### src/rtl/core_pkg.sv
// Shared core definitions: funct3 size/sign codes, memory-stage FSM states
// and UART register offsets.
package core_pkg;

    localparam logic [2:0] F3_B  = 3'b000;
    localparam logic [2:0] F3_H  = 3'b001;
    localparam logic [2:0] F3_W  = 3'b010;
    localparam logic [2:0] F3_BU = 3'b100;
    localparam logic [2:0] F3_HU = 3'b101;

    localparam logic [31:0] UART_DATA_OFS = 32'h0000_0000;
    localparam logic [31:0] UART_STAT_OFS = 32'h0000_0004;

    typedef enum logic [2:0] {
        S_IDLE,
        S_BRAM_RD,
        S_BRAM_WR,
        S_TX_WAIT,
        S_RX_WAIT,
        S_RESP
    } mem_state_t;

    typedef enum logic [1:0] {
        SZ_B,
        SZ_H,
        SZ_W
    } acc_size_t;

    // Unknown encodings fall back to word access.
    function automatic acc_size_t f3_size(input logic [2:0] f3);
        case (f3)
            F3_B, F3_BU: return SZ_B;
            F3_H, F3_HU: return SZ_H;
            default:     return SZ_W;
        endcase
    endfunction

endpackage

### src/rtl/load_store_align.sv
// Combinational byte-enable generation, store lane replication and
// load extraction/extension for byte/half/word accesses.
module load_store_align
    import core_pkg::*;
(
    input  logic [2:0]  i_funct3,
    input  logic [1:0]  i_offset,
    input  logic [31:0] i_wdata,
    input  logic [31:0] i_rword,
    output logic [3:0]  o_be,
    output logic [31:0] o_wdata,
    output logic [31:0] o_rdata
);

    logic [7:0]  w_byte;
    logic [15:0] w_half;

    always_comb begin
        case (i_offset)
            2'd0:    w_byte = i_rword[7:0];
            2'd1:    w_byte = i_rword[15:8];
            2'd2:    w_byte = i_rword[23:16];
            default: w_byte = i_rword[31:24];
        endcase
        w_half = i_offset[1] ? i_rword[31:16] : i_rword[15:0];
    end

    always_comb begin
        o_be    = 4'b1111;
        o_wdata = i_wdata;
        o_rdata = i_rword;
        case (f3_size(i_funct3))
            SZ_B: begin
                o_be    = 4'b0001 << i_offset;
                o_wdata = {4{i_wdata[7:0]}};
                o_rdata = (i_funct3 == F3_BU) ? {24'b0, w_byte} : {{24{w_byte[7]}}, w_byte};
            end
            SZ_H: begin
                o_be    = 4'b0011 << {i_offset[1], 1'b0};
                o_wdata = {2{i_wdata[15:0]}};
                o_rdata = (i_funct3 == F3_HU) ? {16'b0, w_half} : {{16{w_half[15]}}, w_half};
            end
            default: ;
        endcase
    end

endmodule

### src/rtl/mem_access_unit.sv
// Memory access stage: one load/store/fetch per transaction against BRAM or
// the memory-mapped UART. Define MEM_MISALIGN_TRAP_EN to trap misaligned accesses.
module mem_access_unit
    import core_pkg::*;
#(
    parameter int unsigned  BRAM_AW   = 15,
    parameter int unsigned  RD_LAT    = 2,
    parameter logic [31:0]  UART_BASE = 32'hFFFF_0000
) (
    input  logic               clk,
    input  logic               rstn,
    input  logic               req,
    input  logic               we,
    input  logic [2:0]         funct3,
    input  logic [31:0]        addr,
    input  logic [31:0]        wdata,
    output logic [31:0]        rdata,
    output logic               done,
    output logic               busy,
    output logic               err,
    output logic               bram_en,
    output logic [3:0]         bram_we,
    output logic [BRAM_AW-1:0] bram_addr,
    output logic [31:0]        bram_wdata,
    input  logic [31:0]        bram_rdata,
    output logic               tx_valid,
    output logic [7:0]         tx_data,
    input  logic               tx_ready,
    input  logic               rx_valid,
    input  logic [7:0]         rx_data,
    output logic               rx_ready
);

    localparam logic [31:0] DATA_ADDR = UART_BASE + UART_DATA_OFS;
    localparam logic [31:0] STAT_ADDR = UART_BASE + UART_STAT_OFS;
    localparam logic [2:0]  LAT       = 3'(RD_LAT);

    mem_state_t           r_state, w_next;
    logic [BRAM_AW+1:0]   r_addr;
    logic [31:0]          r_wdata, r_rdata;
    logic [2:0]           r_funct3, r_cnt;
    logic [31:0]          w_addr_al, w_rword, w_rext, w_wrep;
    logic [3:0]           w_be;
    logic [1:0]           w_off;
    logic                 w_is_data, w_is_stat, w_is_bram, w_trap;

    // Low address bits below the access size are dropped up front.
    always_comb begin
        case (f3_size(funct3))
            SZ_H:    w_addr_al = {addr[31:1], 1'b0};
            SZ_W:    w_addr_al = {addr[31:2], 2'b00};
            default: w_addr_al = addr;
        endcase
        w_is_data = (w_addr_al[31:2] == DATA_ADDR[31:2]);
        w_is_stat = (w_addr_al[31:2] == STAT_ADDR[31:2]);
        w_is_bram = (w_addr_al[31:BRAM_AW+2] == '0);
    end

`ifdef MEM_MISALIGN_TRAP_EN
    logic r_err;
    assign w_trap = (w_addr_al != addr);
    always_ff @(posedge clk) begin
        if (!rstn)
            r_err <= 1'b0;
        else if (r_state == S_IDLE && req)
            r_err <= w_trap;
    end
    assign err = (r_state == S_RESP) && r_err;
`else
    assign w_trap = 1'b0;
    assign err    = 1'b0;
`endif

    // RX bytes always sit in lane 0 regardless of the byte offset.
    assign w_off   = (r_state == S_RX_WAIT) ? 2'b00 : r_addr[1:0];
    assign w_rword = (r_state == S_RX_WAIT) ? {24'b0, rx_data} : bram_rdata;

    load_store_align u_align (
        .i_funct3 (r_funct3),
        .i_offset (w_off),
        .i_wdata  (r_wdata),
        .i_rword  (w_rword),
        .o_be     (w_be),
        .o_wdata  (w_wrep),
        .o_rdata  (w_rext)
    );

    always_ff @(posedge clk) begin
        if (!rstn)
            r_state <= S_IDLE;
        else
            r_state <= w_next;
    end

    always_comb begin
        w_next = r_state;
        case (r_state)
            S_IDLE: if (req) begin
                if (w_trap)         w_next = S_RESP;
                else if (w_is_data) w_next = we ? S_TX_WAIT : S_RX_WAIT;
                else if (w_is_stat) w_next = S_RESP;
                else if (w_is_bram) w_next = we ? S_BRAM_WR : S_BRAM_RD;
                else                w_next = S_RESP;
            end
            S_BRAM_WR: w_next = S_RESP;
            S_BRAM_RD: if (r_cnt == LAT) w_next = S_RESP;
            S_TX_WAIT: if (tx_ready) w_next = S_RESP;
            S_RX_WAIT: if (rx_valid) w_next = S_RESP;
            default:   w_next = S_IDLE;
        endcase
    end

    always_comb begin
        done     = (r_state == S_RESP);
        busy     = (r_state != S_IDLE);
        tx_valid = (r_state == S_TX_WAIT);
        rx_ready = (r_state == S_RX_WAIT) && rx_valid;
        bram_en  = 1'b0;
        bram_we  = '0;
        case (r_state)
            S_BRAM_WR: begin
                bram_en = 1'b1;
                bram_we = w_be;
            end
            S_BRAM_RD: bram_en = (r_cnt == '0);
            default: ;
        endcase
    end

    always_ff @(posedge clk) begin
        if (!rstn) begin
            r_addr   <= '0;
            r_wdata  <= '0;
            r_funct3 <= '0;
            r_cnt    <= '0;
            r_rdata  <= '0;
        end else begin
            case (r_state)
                S_IDLE: if (req) begin
                    r_addr   <= w_addr_al[BRAM_AW+1:0];
                    r_wdata  <= wdata;
                    r_funct3 <= funct3;
                    r_cnt    <= '0;
                    // Status and unmapped loads resolve immediately.
                    if (!w_trap && !we && !w_is_data) begin
                        if (w_is_stat)       r_rdata <= {30'b0, tx_ready, rx_valid};
                        else if (!w_is_bram) r_rdata <= '0;
                    end
                end
                S_BRAM_RD: begin
                    r_cnt <= r_cnt + 3'd1;
                    if (r_cnt == LAT) r_rdata <= w_rext;
                end
                S_RX_WAIT: if (rx_valid) r_rdata <= w_rext;
                default: ;
            endcase
        end
    end

    assign rdata      = r_rdata;
    assign bram_addr  = r_addr[BRAM_AW+1:2];
    assign bram_wdata = w_wrep;
    assign tx_data    = r_wdata[7:0];

endmodule

### config.mk
export PLATFORM = ihp-sg13g2
export DESIGN_NAME = mem_access_unit
export DESIGN_NICKNAME = d
export VERILOG_FILES = /design/src/rtl/core_pkg.sv /design/src/rtl/load_store_align.sv /design/src/rtl/mem_access_unit.sv
export SDC_FILE = /design/constraint.sdc
export NUM_CORES = 1
export LEC_CHECK = 0
export ABC_AREA = 1
export BUFFER_PORTS_ARGS = -buffer_cell sg13g2_buf_2
export CAP_MARGIN = 10
export CORE_MARGIN = 20
export CORE_UTILIZATION = 40
export DETAILED_ROUTE_END_ITERATION = 10
export PLACE_DENSITY = 0.77
export SLEW_MARGIN = 20
export SYNTH_ARGS = -nofsm -noshare
export SYNTH_HDL_FRONTEND = slang
export SYNTH_SLANG_ARGS = --single-unit
### constraint.sdc
create_clock -name clk -period 1.6 [get_ports clk]
set_input_delay 0.24 -clock clk [delete_from_list [all_inputs] [get_ports clk]]
set_output_delay 0.24 -clock clk [all_outputs]
set_load 0.01 [all_outputs]
== Word-level counts from Yosys, hierarchy flattened ==
Cells that the tools add are included.

* Word-level logic and storage cells: 89
* Bits of input ports: 113
* Output and inout port bits: 97
* Register bits after elaboration: 90

* Eq/ne operators: 25
* Mux-type cells: 33
* Reduce and logical (&&, ||, !) cells: 22
* Add/subtract/negate cells: 1
* Shift operators: 2

{| class="wikitable"
|+ Operator list
! operator !! number
|-
| two-way mux 32 bit || 9
|-
| one-hot mux 32 bit (2 select lines) || 2
|-
| one-hot mux 32 bit (3 select lines) || 1
|-
| == test 30 bit (second input constant) || 2
|-
| two-way mux 3 bit || 9
|-
| one-hot mux 8 bit (3 select lines) || 1
|-
| == test 3 bit (second input constant) || 6
|-
| two-way mux 16 bit || 1
|-
| zero test 15 bit || 1
|-
| one-hot mux 3 bit (5 select lines) || 1
|-
| zero test 3 bit || 4
|-
| one-hot mux 2 bit (2 select lines) || 3
|-
| == test 3 x 1 -> 1 bit (second input constant) || 3
|-
| == test 3 x 2 -> 1 bit (second input constant) || 3
|-
| != test 2 bit (second input constant) || 4
|-
| one-hot mux 4 bit (2 select lines) || 1
|-
| OR reduction 2 bit || 4
|-
| == test 2 x 1 -> 1 bit (second input constant) || 3
|-
| one-hot mux 3 bit (2 select lines) || 1
|-
| AND reduction 6 bit || 1
|-
| nonzero test 3 bit || 2
|-
| == test 2 bit (second input constant) || 2
|-
| zero test 2 bit || 2
|-
| two-way mux 2 bit || 2
|-
| other kinds (12) || 15
|}

== Longest topological paths before layout ==
Gate-level depths: netlist of the first run.

* Word-level depth: 8
* Mapped depth: 14
* Gate-level depth less buffers: 13

== Cells and area by module ==
A second synthesis of the first run with hierarchy kept.

* Cells, all modules: 852
* Area, all modules: 10960.8 um^2

{| class="wikitable"
|+ Modules (own cells, without submodules)
! module !! cells an instance !! times used !! area each (um^2) !! seq. area each (um^2)
|-
| mem_access_unit || 639 || 1 || 9133.7 || 4409.0
|-
| load_store_align || 213 || 1 || 1827.1 || 0.0
|}

== Worst setup path after synthesis of the first run ==
OpenSTA, ideal clock, no wires.

* Path kind: register to register
* Start point: register r_state[1]
* End point: register r_rdata[30] (netlist: rdata[30])
* Data arrival time: 1130 ps
* Cell stages (with the launch flop): 15
* Buffers on the path: 4
* Library setup time: 128 ps
* Clock period less this slack: 1257 ps
* Setup slack: 343 ps
* Path through: dfrbpq_1 inv_4 nand3_1 buf_4 buf_8 nand3_1 nand2_1 nand2_2 nand2_2 nand3_1 buf_4 buf_8 nand3_1 nand2_2 a21oi_2

* Longest elaborated chain between the ends: 8

{| class="wikitable"
|+ Ends and longest elaborated chain
! item !! RTL line !! source
|-
| start, declared || mem_access_unit.sv:38 || <nowiki>mem_state_t r_state, w_next;</nowiki>
|-
| start signal, assigned || mem_access_unit.sv:92 || <nowiki>r_state <= w_next;</nowiki>
|-
| == test 3 bit || mem_access_unit.sv:75, mem_access_unit.sv:76, mem_access_unit.sv:138 ||
|-
| two-way mux 2 bit || mem_access_unit.sv:75 || <nowiki>assign w_off = (r_state == S_RX_WAIT) ? 2'b00 : r_addr[1:0];</nowiki>
|-
| == test 2 bit (tied with other cells) || load_store_align.sv:19 || <nowiki>case (i_offset)</nowiki>
|-
| one-hot mux 8 bit (3 select lines) || load_store_align.sv:19 ||
|-
| two-way mux 32 bit || load_store_align.sv:36 || <nowiki>o_rdata = (i_funct3 == F3_BU) ? {24'b0, w_byte} : {{24{w_byte[7]}}, w_byte};</nowiki>
|-
| one-hot mux 32 bit (2 select lines) || load_store_align.sv:32 || <nowiki>case (f3_size(i_funct3))</nowiki>
|-
| two-way mux 32 bit, on equally long branches || mem_access_unit.sv:154, mem_access_unit.sv:152 ||
|-
| one-hot mux 32 bit (3 select lines) || mem_access_unit.sv:138 || <nowiki>case (r_state)</nowiki>
|-
| end signal, assigned || mem_access_unit.sv:146 || <nowiki>if (w_is_stat) r_rdata <= {30'b0, tx_ready, rx_valid};</nowiki>
|-
| end signal, assigned || mem_access_unit.sv:152 || <nowiki>if (r_cnt == LAT) r_rdata <= w_rext;</nowiki>
|-
| end signal, assigned || mem_access_unit.sv:154 || <nowiki>S_RX_WAIT: if (rx_valid) r_rdata <= w_rext;</nowiki>
|-
| end, declared || mem_access_unit.sv:40 || <nowiki>logic [31:0] r_wdata, r_rdata;</nowiki>
|}

Several ways; a longest one is shown, not always the timed one. The select of a mux whose other input is x is not followed.
A chain may end at the register's enable or synchronous reset.

== Worst setup path in the final report of the first run ==
* Start point: register r_state[2]
* End point: output port bram_we[3]

* Longest elaborated chain between the ends: 5

{| class="wikitable"
|+ Ends and longest elaborated chain
! item !! RTL line !! source
|-
| == test 3 bit || mem_access_unit.sv:75 ||
|-
| two-way mux 2 bit || mem_access_unit.sv:75 ||
|-
| left shift 2 x 2 -> 4 bit or left shift 1 x 2 -> 4 bit (tied branches) || load_store_align.sv:39, load_store_align.sv:34 ||
|-
| one-hot mux 4 bit (2 select lines) || load_store_align.sv:32 ||
|-
| two-way mux 4 bit (*) || mem_access_unit.sv:120 || <nowiki>case (r_state)</nowiki>
|-
| end, declared || mem_access_unit.sv:22 || <nowiki>output logic [3:0] bram_we,</nowiki>
|}

Mark *: on every way between the ends. The rest lies on a longest branch, timed or not.

==> impl_metrics.ini, run 1 <==
[floorplanning]
die_w_um = 200
nWellTaps = 0
dieHeight_um = 200
start_util_pct = 41.3
rows = 41
coreArea_um2 = 24700
die_area_um2 = 39800
pin_count = 210

[pwr]
max-vdd-ir-drop_mv = 16.3
p_leak_uw = 0.761
power_density_nw_per_um2 = 711
finalPower_uw = 9700

[global_route]
gr-total-overflow = 0
grt_pass1_wl_mm = 39.9
grt_max_degree = 17
grt_pass1_vias = 5917
grt_usage_pct = 8.91
antenna_found_initial = 0

[timing]
slew_headroom_pct = 88.2
fin_skew_ns = 0.00898
drv_fanout = 1
max_freq_mhz = 644
period_needed_ns = 1.55
drv_slew = 0
tightest_slew_ns = 0.296
hold_viol = 0
setup_viol = 0
fin_crit_sh_pct = 97.0
rsz0062_at_grt = true

[run]
max_cap_violations = 0

[setup_path]
worst_path_max_delay_cell = dfrbpq_2
crit_path_frequent_cell = buf_1
path_buf_inv = 4
critPathTopFamily = buffers and inverters
cpPeakStageDelay_ns = 0.22
worstPathRequired_ns = 1.36
crit_fanout = 5
worstSetupStartpoint = r_state[2]
path_cells = inv_4, nor3_2, buf_1, nor2_2, buf_1, o21ai_1, a21oi_1, buf_2
crit_path_end_kind = primary output
critical_path_class = reg2out
r2r_slack_ns = 0.11
worst_ep_arrival_time_ns = 1.31
cp-start-kind = register
r2r_start = r_state[2]

[cells_and_area]
final_common_cell = buf_2
fin_nets = 1208
regArea_um2 = 4420
drive_above_1_share_pct = 30.2
multi_input_area_um2 = 4620
area_growth_pct = 33.9
fin_util_pct = 55.3
fillers = 1467
diodes = 0
design_area_um2 = 13600
mostFrequentLayoutCells = buf_2, nand2_1, tiehi, o21ai_1, dfrbpq_1

[cts]
path_clk_slew_ns = 0.03
clkLatencyLatePin_ns = 0.30
ctsHtreeMaxLevel = 4
cts.sinks = 90
cts_tree = done
cts.root.buffer_cell = buf_8
cts_buffers = 17
cts_max_path_buffers = 2

[synth]
ys_ff_latch = 90
syn_inst = 765
syn_area_per_cell_um2 = 13.3
synth_cell_types = 31
seq_area_frac_synth_pct = 43.3
synth_warnings = 1
syn_area_um2 = 10200

[worst_hold_path]
hold_path_class = in2reg
hp-start = wdata[5]

[routing]
ant_nets = 0
first_iter_violations = 267
firstDrtPassIters = 5
wl_per_cell_um = 24.1
drc = 0
viasPerCell = 5.27
vias = 5797
wirelength_mm = 26.5

[placed_design]
dp_hpwl_mm = 22.1
port_buffers = 208
place.gp.congestion = 0.576
dpl_cell_area_um2 = 12600

[outcome]
status = finished with violations
violations = fanout limit
-- synth_stat cells --
master / count / area, um^2
nor2_1: 40 / 290
nor3_2: 2 / 32.7
inv_4: 2 / 21.8
nand2b_1: 18 / 163
nand2b_2: 1 / 14.5
a221oi_1: 1 / 14.5
and2_1: 1 / 9.07
a21oi_2: 21 / 305
and3_1: 2 / 25.4
dfrbpq_1: 90 / 4410
buf_1: 59 / 428
nor2b_1: 10 / 90.7
tielo: 1 / 7.26
a21o_1: 3 / 38.1
nand3b_1: 3 / 38.1
nand4_1: 2 / 21.8
nand3_1: 60 / 544
nor4_1: 3 / 32.7
a22oi_1: 11 / 119
buf_4: 6 / 87.1
tiehi: 1 / 7.26
nand2_2: 33 / 359
nor2_2: 6 / 65.3
buf_8: 3 / 70.8
a21oi_1: 77 / 699
inv_1: 82 / 446
inv_2: 4 / 29.0
o21ai_1: 87 / 789
nand2_1: 112 / 813
nor3_1: 13 / 118
buf_2: 11 / 99.8
-- registers in the layout, summed over array words and instances, names as in the netlist --
name	count
r_funct3	3
r_addr	17
r_wdata	32
r_state	3
rdata	32
r_cnt	3
-- layer usage --
metal / global-route usage [%] / share of wire [%] / wire, um
Metal3: 13.8 / 43 / 11500
Metal2: 22.6 / 54 / 14200
Metal4: 0.191 / 3.1 / 817
Metal5: 0 / 0 / 0
-- layout make-up --
class	count	share of cell area, %
Multi-Input combinational cell	506	33.8
Sequential cell	90	32.4
Timing Repair Buffer	301	19.5
Clock buffer	17	5.49
Tie cell	91	4.84
Inverter	88	3.71
Clock inverter	6	0.239
-- logic make-up (layout without fill, tap and decap cells) --
kind of cell / count (synthesis) / in the layout / share of synthesized area [%]
and+or+nand+nor: 306 / 306 / 25.7
AOI/OAI and AO/OA: 200 / 200 / 19.3
buffers and inverters: 167 / 412 / 11.6
DFF: 90 / 90 / 43.3
other: 2 / 91 / 0.142
-- stage by stage --
step                      cells  worst slack (ns)  hold slack (ns)  setup TNS [ns]
after floorplan             854             0.343            0.264               0
after global placement     1056            0.0657            0.275               0
after detailed placement   1056            0.0490            0.278               0
after CTS                  1089           0.00100            0.126               0
after global routing       1099           -0.0703            0.114          -0.242
final                      1099            0.0475            0.146               0
-- worst paths after layout --
path | to | depth (start not counted)
hold / removal | r_wdata[5] | 3
setup / recovery | bram_we[3] | 8
setup reg to reg | rdata[4] | 15
hold reg to reg | r_addr[5] | 2
-- tightest hold or removal path, stage by stage --
cell	delay, ns
buf_2	0.06
o21ai_1	0.08
a21oi_1	0.03
-- power breakdown --
group          switching (uW)  internal, uW
Clock                     704          1510
Sequential                226          3840
Combinational            2030          1390
-- what timing repair did --
item,4_1_cts,5_1_grt
resized for setup,7,20
setup endpoints to repair,10,38
setup buffers,10,12
pin swaps,1,6
hold buffers,0,0
gates cloned,0,0
(Power assumes the default switching activity.)
==> run 2, diff against run 1 <==
- ABC_AREA: 1 -> unset
- PLACE_DENSITY: 0.77 -> 0.78
==> run 2 against run 1 <==
The run still ends with fanout limit unresolved. Register-to-register slack improved by 0.07 ns. Clock skew is 0.0055 ns lower. Cell area fell by 4.2%. Final cell count shrank 10%. Fmax increased by 1.7%. Utilization up 0.16 points. Synthesized area is 4.1% lower. Sequential share of layout area up 1.4 points. Sequential power fell by 14%. Worst hold slack lost 0.027 ns. First-iteration DRC count rose by 10%. Highest routed layer is now Metal5.
==> impl_metrics.ini, run 2 <==
[cts]
holdBufCountCts = 0
cts_max_path_buffers = 2
cts.sinks = 90
cts_tree = done
path_clk_slew_ns = 0.03
ctsHtreeMaxLevel = 4
clkLatencyLatePin_ns = 0.29
cts.root.buffer_cell = buf_8
cts_buffers = 17

[pwr]
finalPower_uw = 7270
p_sw_share_pct = 23.6
seq_power_share_pct = 48.3
pwr-share-comb_pct = 21.6
max-vdd-ir-drop_mv = 8.37
power_density_nw_per_um2 = 556
p_leak_uw = 0.728
pwr-share-clk_pct = 30.2
internal_power_uw = 5550
p_switching_uw = 1710

[routing]
ant_nets = 0
firstDrtPassIters = 4
wirelength_mm = 26.6
first_iter_violations = 294
wl_metal3_mm = 11.9
drc = 0
wl_per_cell_um = 27.0
vias = 5525
viasPerCell = 5.61
wl_metal4_um = 715
wl_metal2_mm = 14.0

[synth]
syn_inst = 666
synth_warnings = 1
yosys-top-cells-count = a21oi_1, dfrbpq_1, nand2_1
syn_area_um2 = 9770
syn_area_per_cell_um2 = 14.7
ys_ff_latch = 90
synthTopCellsByArea = dfrbpq_1, a21oi_1, nand2_1
synth_top_area_share_pct = 45.1
yosysTopAreaCell = dfrbpq_1
synth_cell_types = 32
yosysMostFrequentCell = a21oi_1
seq_area_frac_synth_pct = 45.1
ys.flop_type = dfrbpq_1

[global_route]
antenna_found_initial = 0
grt_pass1_vias = 5717
grt_max_degree = 17
gr-total-overflow = 0
grt_usage_pct = 9.17
grt_pass1_wl_mm = 40.2

[cells_and_area]
mostFrequentLayoutCells = buf_2, a21oi_1, dfrbpq_1, tiehi, nand2_1
design_area_um2 = 13100
fin_util_pct = 55.4
fin_nets = 1094
drive_above_1_share_pct = 25.2
diodes = 0
area_growth_pct = 33.8
final_common_cell = buf_2

[floorplanning]
pin_count = 210
die_w_um = 196
coreArea_um2 = 23600
dieHeight_um = 196
die_area_um2 = 38500
nWellTaps = 0
rows = 40
start_util_pct = 41.4

[timing]
fin_skew_ns = 0.00344
hold_slack_ns = 0.119
drv_fanout = 1
setup_viol = 0
rsz0062_at_grt = false
slew_headroom_pct = 84.2
tightest_slew_ns = 0.397
hold_viol = 0
period_needed_ns = 1.53
max_freq_mhz = 655
drv_slew = 0
fin_crit_sh_pct = 95.4

[setup_path]
r2r_start = r_state[2]
cp-start-kind = register
worst_path_max_delay_cell = dfrbpq_1
path_cells = buf_2, buf_1, nor2_1, nand2_2, nor2_1, buf_2
crit_path_end_kind = primary output
r2r_slack_ns = 0.18
worst_ep_arrival_time_ns = 1.29
r2r_cells = 8
critPathTopFamily = simple AND/OR/NAND/NOR gates
cpPeakStageDelay_ns = 0.17
critical_path_class = reg2out
rr_endpoint = rdata[9]
worstPathRequired_ns = 1.36
crit_fanout = 8
path_buf_inv = 3

[placed_design]
dp_hpwl_mm = 22.5
port_buffers = 208
place.gp.congestion = 0.598
dpl_cell_area_um2 = 12200

[run]
max_cap_violations = 0

[outcome]
status = finished with violations
violations = fanout limit

[worst_hold_path]
hold_depth = 3
hold_end = r_wdata[9]
hp-start = wdata[9]
hold_path_class = in2reg
-- run 2: repair_timing --
item / in CTS / in global routing
resized for setup: 4 / 7
pin swaps: 0 / 2
endpoints found under the setup margin: 5 / 17
setup buffers: 0 / 3
-- run 2: worst min-delay path, cell delays in order --
cell     delay (ns)
buf_2          0.06
nand3_1        0.03
a21oi_1        0.05
-- run 2: how the worst max path moves through the flow --
stage	endpoint	depth (start not counted)	slack, ns	startpoint
2_1_floorplan	rdata[22]	8	0.24	addr[25]
6_report	bram_we[0]	6	0.07	r_state[0]
5_1_grt	bram_we[0]	6	0.001	r_state[0]
4_1_cts	bram_we[1]	8	0.01	r_state[0]
3_5_place_dp	rdata[21]	9	-0.07	addr[12]
3_3_place_gp	rdata[21]	9	0.03	addr[12]
-- run 2: metal layers --
metal	vias up	share of wire (%)	GRT usage [%]
Metal5	-	0.090	0
Metal2	2477	53	22.9
Metal4	2	2.7	0
Metal3	124	45	14.7
Metal1	2922	-	-
-- run 2: power by group through the flow --
stage | clock, uW | combinational (uW) | sequential [uW]
global placement | 0 | 1500 | 3530
finish | 2190 | 1570 | 3510
detailed placement | 0 | 1520 | 3540
floorplan | 0 | 953 | 3490
global route | 2320 | 1740 | 3530
CTS | 2230 | 1540 | 3510
-- run 2: through the flow --
step | std cells | setup TNS [ns] | setup slack (ns)
2_1_floorplan | 755 | 0 | 0.238
3_3_place_gp | 959 | 0 | 0.0335
3_5_place_dp | 959 | -0.937 | -0.0669
4_1_cts | 982 | 0 | 0.0127
5_1_grt | 985 | 0 | 0.00135
6_report | 985 | 0 | 0.0739
-- run 2: logic make-up (layout without fill, tap and decap cells) --
kind of cell,Yosys count,count (layout),share of synthesized area [%]
and+or+nand+nor,254,254,22.3
AOI/OAI and AO/OA,199,199,20.8
buffers and inverters,101,331,8.01
DFF,90,90,45.1
muxes,19,19,3.53
other,2,91,0.149
xor gates and xnor gates,1,1,0.149
-- run 2: area by class of cell --
class	instances	area, um^2
fillers	1360	10500
flip-flops and latches	90	4410
multi-input cells	473	4590
clock buffers	17	749
tie cells	91	660
repair buffers	293	2550
clock inverters	6	32.7
inverters	15	81.6
==> run 3, diff against run 2 <==
- CORE_UTILIZATION: 40 -> 52
- GPL_ROUTABILITY_DRIVEN: unset -> 0
- PLACE_DENSITY: 0.78 -> 0.95
==> run 3 against run 2 <==
Via count grew 4.6%. The run still ends with fanout limit unresolved. Worst hold slack got worse by 0.032 ns. Combinational power about the same. Routed wire length fell by 0.67%. Cell area decreased by 3.1%. Largest power group unchanged. Clock-buffer cell count stayed put.
==> impl_metrics.ini, run 3 (synthesized netlist as in run 2, its figures left out) <==
[outcome]
status = finished with violations
violations = fanout limit

[setup_path]
r2r_cells = 8
crit_path_end_kind = primary output
worst_ep_arrival_time_ns = 1.29
r2r_start = r_state[0]
worstPathRequired_ns = 1.36
cpPeakStageDelay_ns = 0.21
worst_path_max_delay_cell = dfrbpq_1
crit_fanout = 8
crit_path_frequent_cell = buf_2
r2r_slack_ns = 0.12
rr_endpoint = rdata[20]
critical_path_class = reg2out
path_cells = buf_1, buf_2, nor2_2, nand2_2, nor2_1, buf_2
cp-start-kind = register

[placed_design]
port_buffers = 208
dp_cells = 957
dpl_cell_area_um2 = 12200
pre_cts_ws_ns = 0.0446
dp_hpwl_mm = 22.0

[floorplanning]
nWellTaps = 0
die_w_um = 177
pin_count = 210
start_util_pct = 54.0
rows = 35
coreArea_um2 = 18100
dieHeight_um = 177
die_area_um2 = 31400

[cts]
cts_tree = done
cts.root.buffer_cell = buf_4
clkLatencyLatePin_ns = 0.33
cts.sinks = 90
holdBufCountCts = 0
ctsHtreeMaxLevel = 4
path_clk_slew_ns = 0.04
cts_max_path_buffers = 2
cts_buffers = 17

[pwr]
max-vdd-ir-drop_mv = 15.8
p_leak_uw = 0.413
finalPower_uw = 6410
p_switching_uw = 1620
p_sw_share_pct = 25.3
seq_power_share_pct = 54.7
pwr-share-comb_pct = 24.2
pwr-share-clk_pct = 21.1
internal_power_uw = 4790
power_density_nw_per_um2 = 506

[timing]
hold_viol = 0
max_freq_mhz = 653
tns_ns = 0
fin_crit_sh_pct = 95.8
period_needed_ns = 1.53
setup_viol = 0
slew_headroom_pct = 83.9
tightest_slew_ns = 0.404
rsz0062_at_grt = false
drv_fanout = 1
worst_slack_ns = 0.0678
fin_skew_ns = 0.00576
drv_slew = 0

[routing]
drc = 0
ant_nets = 0
wl_metal3_mm = 11.3
wl_per_cell_um = 26.9
vias = 5779
wl_metal4_mm = 1.44
viasPerCell = 5.89
firstDrtPassIters = 5
wl_metal2_mm = 13.7
first_iter_violations = 379
wirelength_mm = 26.4

[cells_and_area]
drive_above_1_share_pct = 25.4
fin_nets = 1090
design_area_um2 = 12700
layout.cells.non_filler = 981
area_growth_pct = 29.7
mostFrequentLayoutCells = buf_2, a21oi_1, tiehi, dfrbpq_1, nand2_1
final_common_cell = buf_2
diodes = 0

[run]
max_cap_violations = 0

[global_route]
grt_pass1_wl_mm = 39.3
gr-total-overflow = 0
grt_pass1_vias = 5717
antenna_found_initial = 0
grt_usage_pct = 11.1
grt_max_degree = 17

[worst_hold_path]
hold_depth = 3
hold_path_class = in2reg
hold_end = r_wdata[1]
hp-start = wdata[1]
-- run 3: cell types whose count changed in the layout (fill, tap and decap cells not counted), sizes merged --
cell  change
buf       -4
-- run 3: critical path: cells and delay by family (launching register included) --
family / cells / cell delay [ns]
DFF: 1 / 0.21
and+or+nand+nor: 3 / 0.34
buffers and inverters: 3 / 0.42
-- run 3: worst max path at each step --
| stage | slack (ns) | from | end |
|---|---|---|---|
| 2_1_floorplan | 0.24 | addr[25] | rdata[22] |
| 3_3_place_gp | 0.09 | addr[12] | rdata[31] |
| 3_5_place_dp | 0.04 | addr[12] | rdata[30] |
| 4_1_cts | 0.01 | r_state[2] | bram_we[1] |
| 5_1_grt | 0.004 | r_state[2] | rx_ready |
| 6_report | 0.07 | r_state[0] | bram_we[0] |
-- run 3: through the flow --
stage          utilization [%]  hold WS, ns
3_3_place_gp              67.4        0.282
4_1_cts                   69.9       0.0716
6_report                  70.0       0.0871
3_5_place_dp              67.4        0.289
5_1_grt                   70.0       0.0614
2_1_floorplan                -        0.276
-- run 3: layer usage --
layer | part of all wire, % | global-route usage, %
Metal5 | 0.16 | 0
Metal3 | 43 | 16.8
Metal4 | 5.5 | 0.306
Metal2 | 52 | 28.8
-- run 3: cell type report --
| type | count | area [um^2] |
|---|---|---|
| fill | 898 | 5430 |
| multi-input combinational | 473 | 4590 |
| sequential | 90 | 4410 |
| tie | 91 | 660 |
| timing repair buffer | 289 | 2500 |
| clock buffer | 17 | 392 |
| clock inverter | 6 | 32.7 |
| inverter | 15 | 81.6 |
-- run 3: power by group through the flow --
stage                     registers [uW]  logic (uW)  clock network [uW]
after global routing                3520        1680                1460
after detailed placement            3540        1500                   0
final                               3510        1550                1350
after CTS                           3500        1520                1370
after global placement              3530        1470                   0
after floorplan                     3490         953                   0
-- run 3: repair_timing --
action / 4_1_cts / 5_1_grt
gates resized for setup: 4 / 8
pin swaps: 1 / 1
endpoints found under the setup margin: 3 / 15
hold endpoints to repair: 0 / 0
setup buffers: 1 / 0
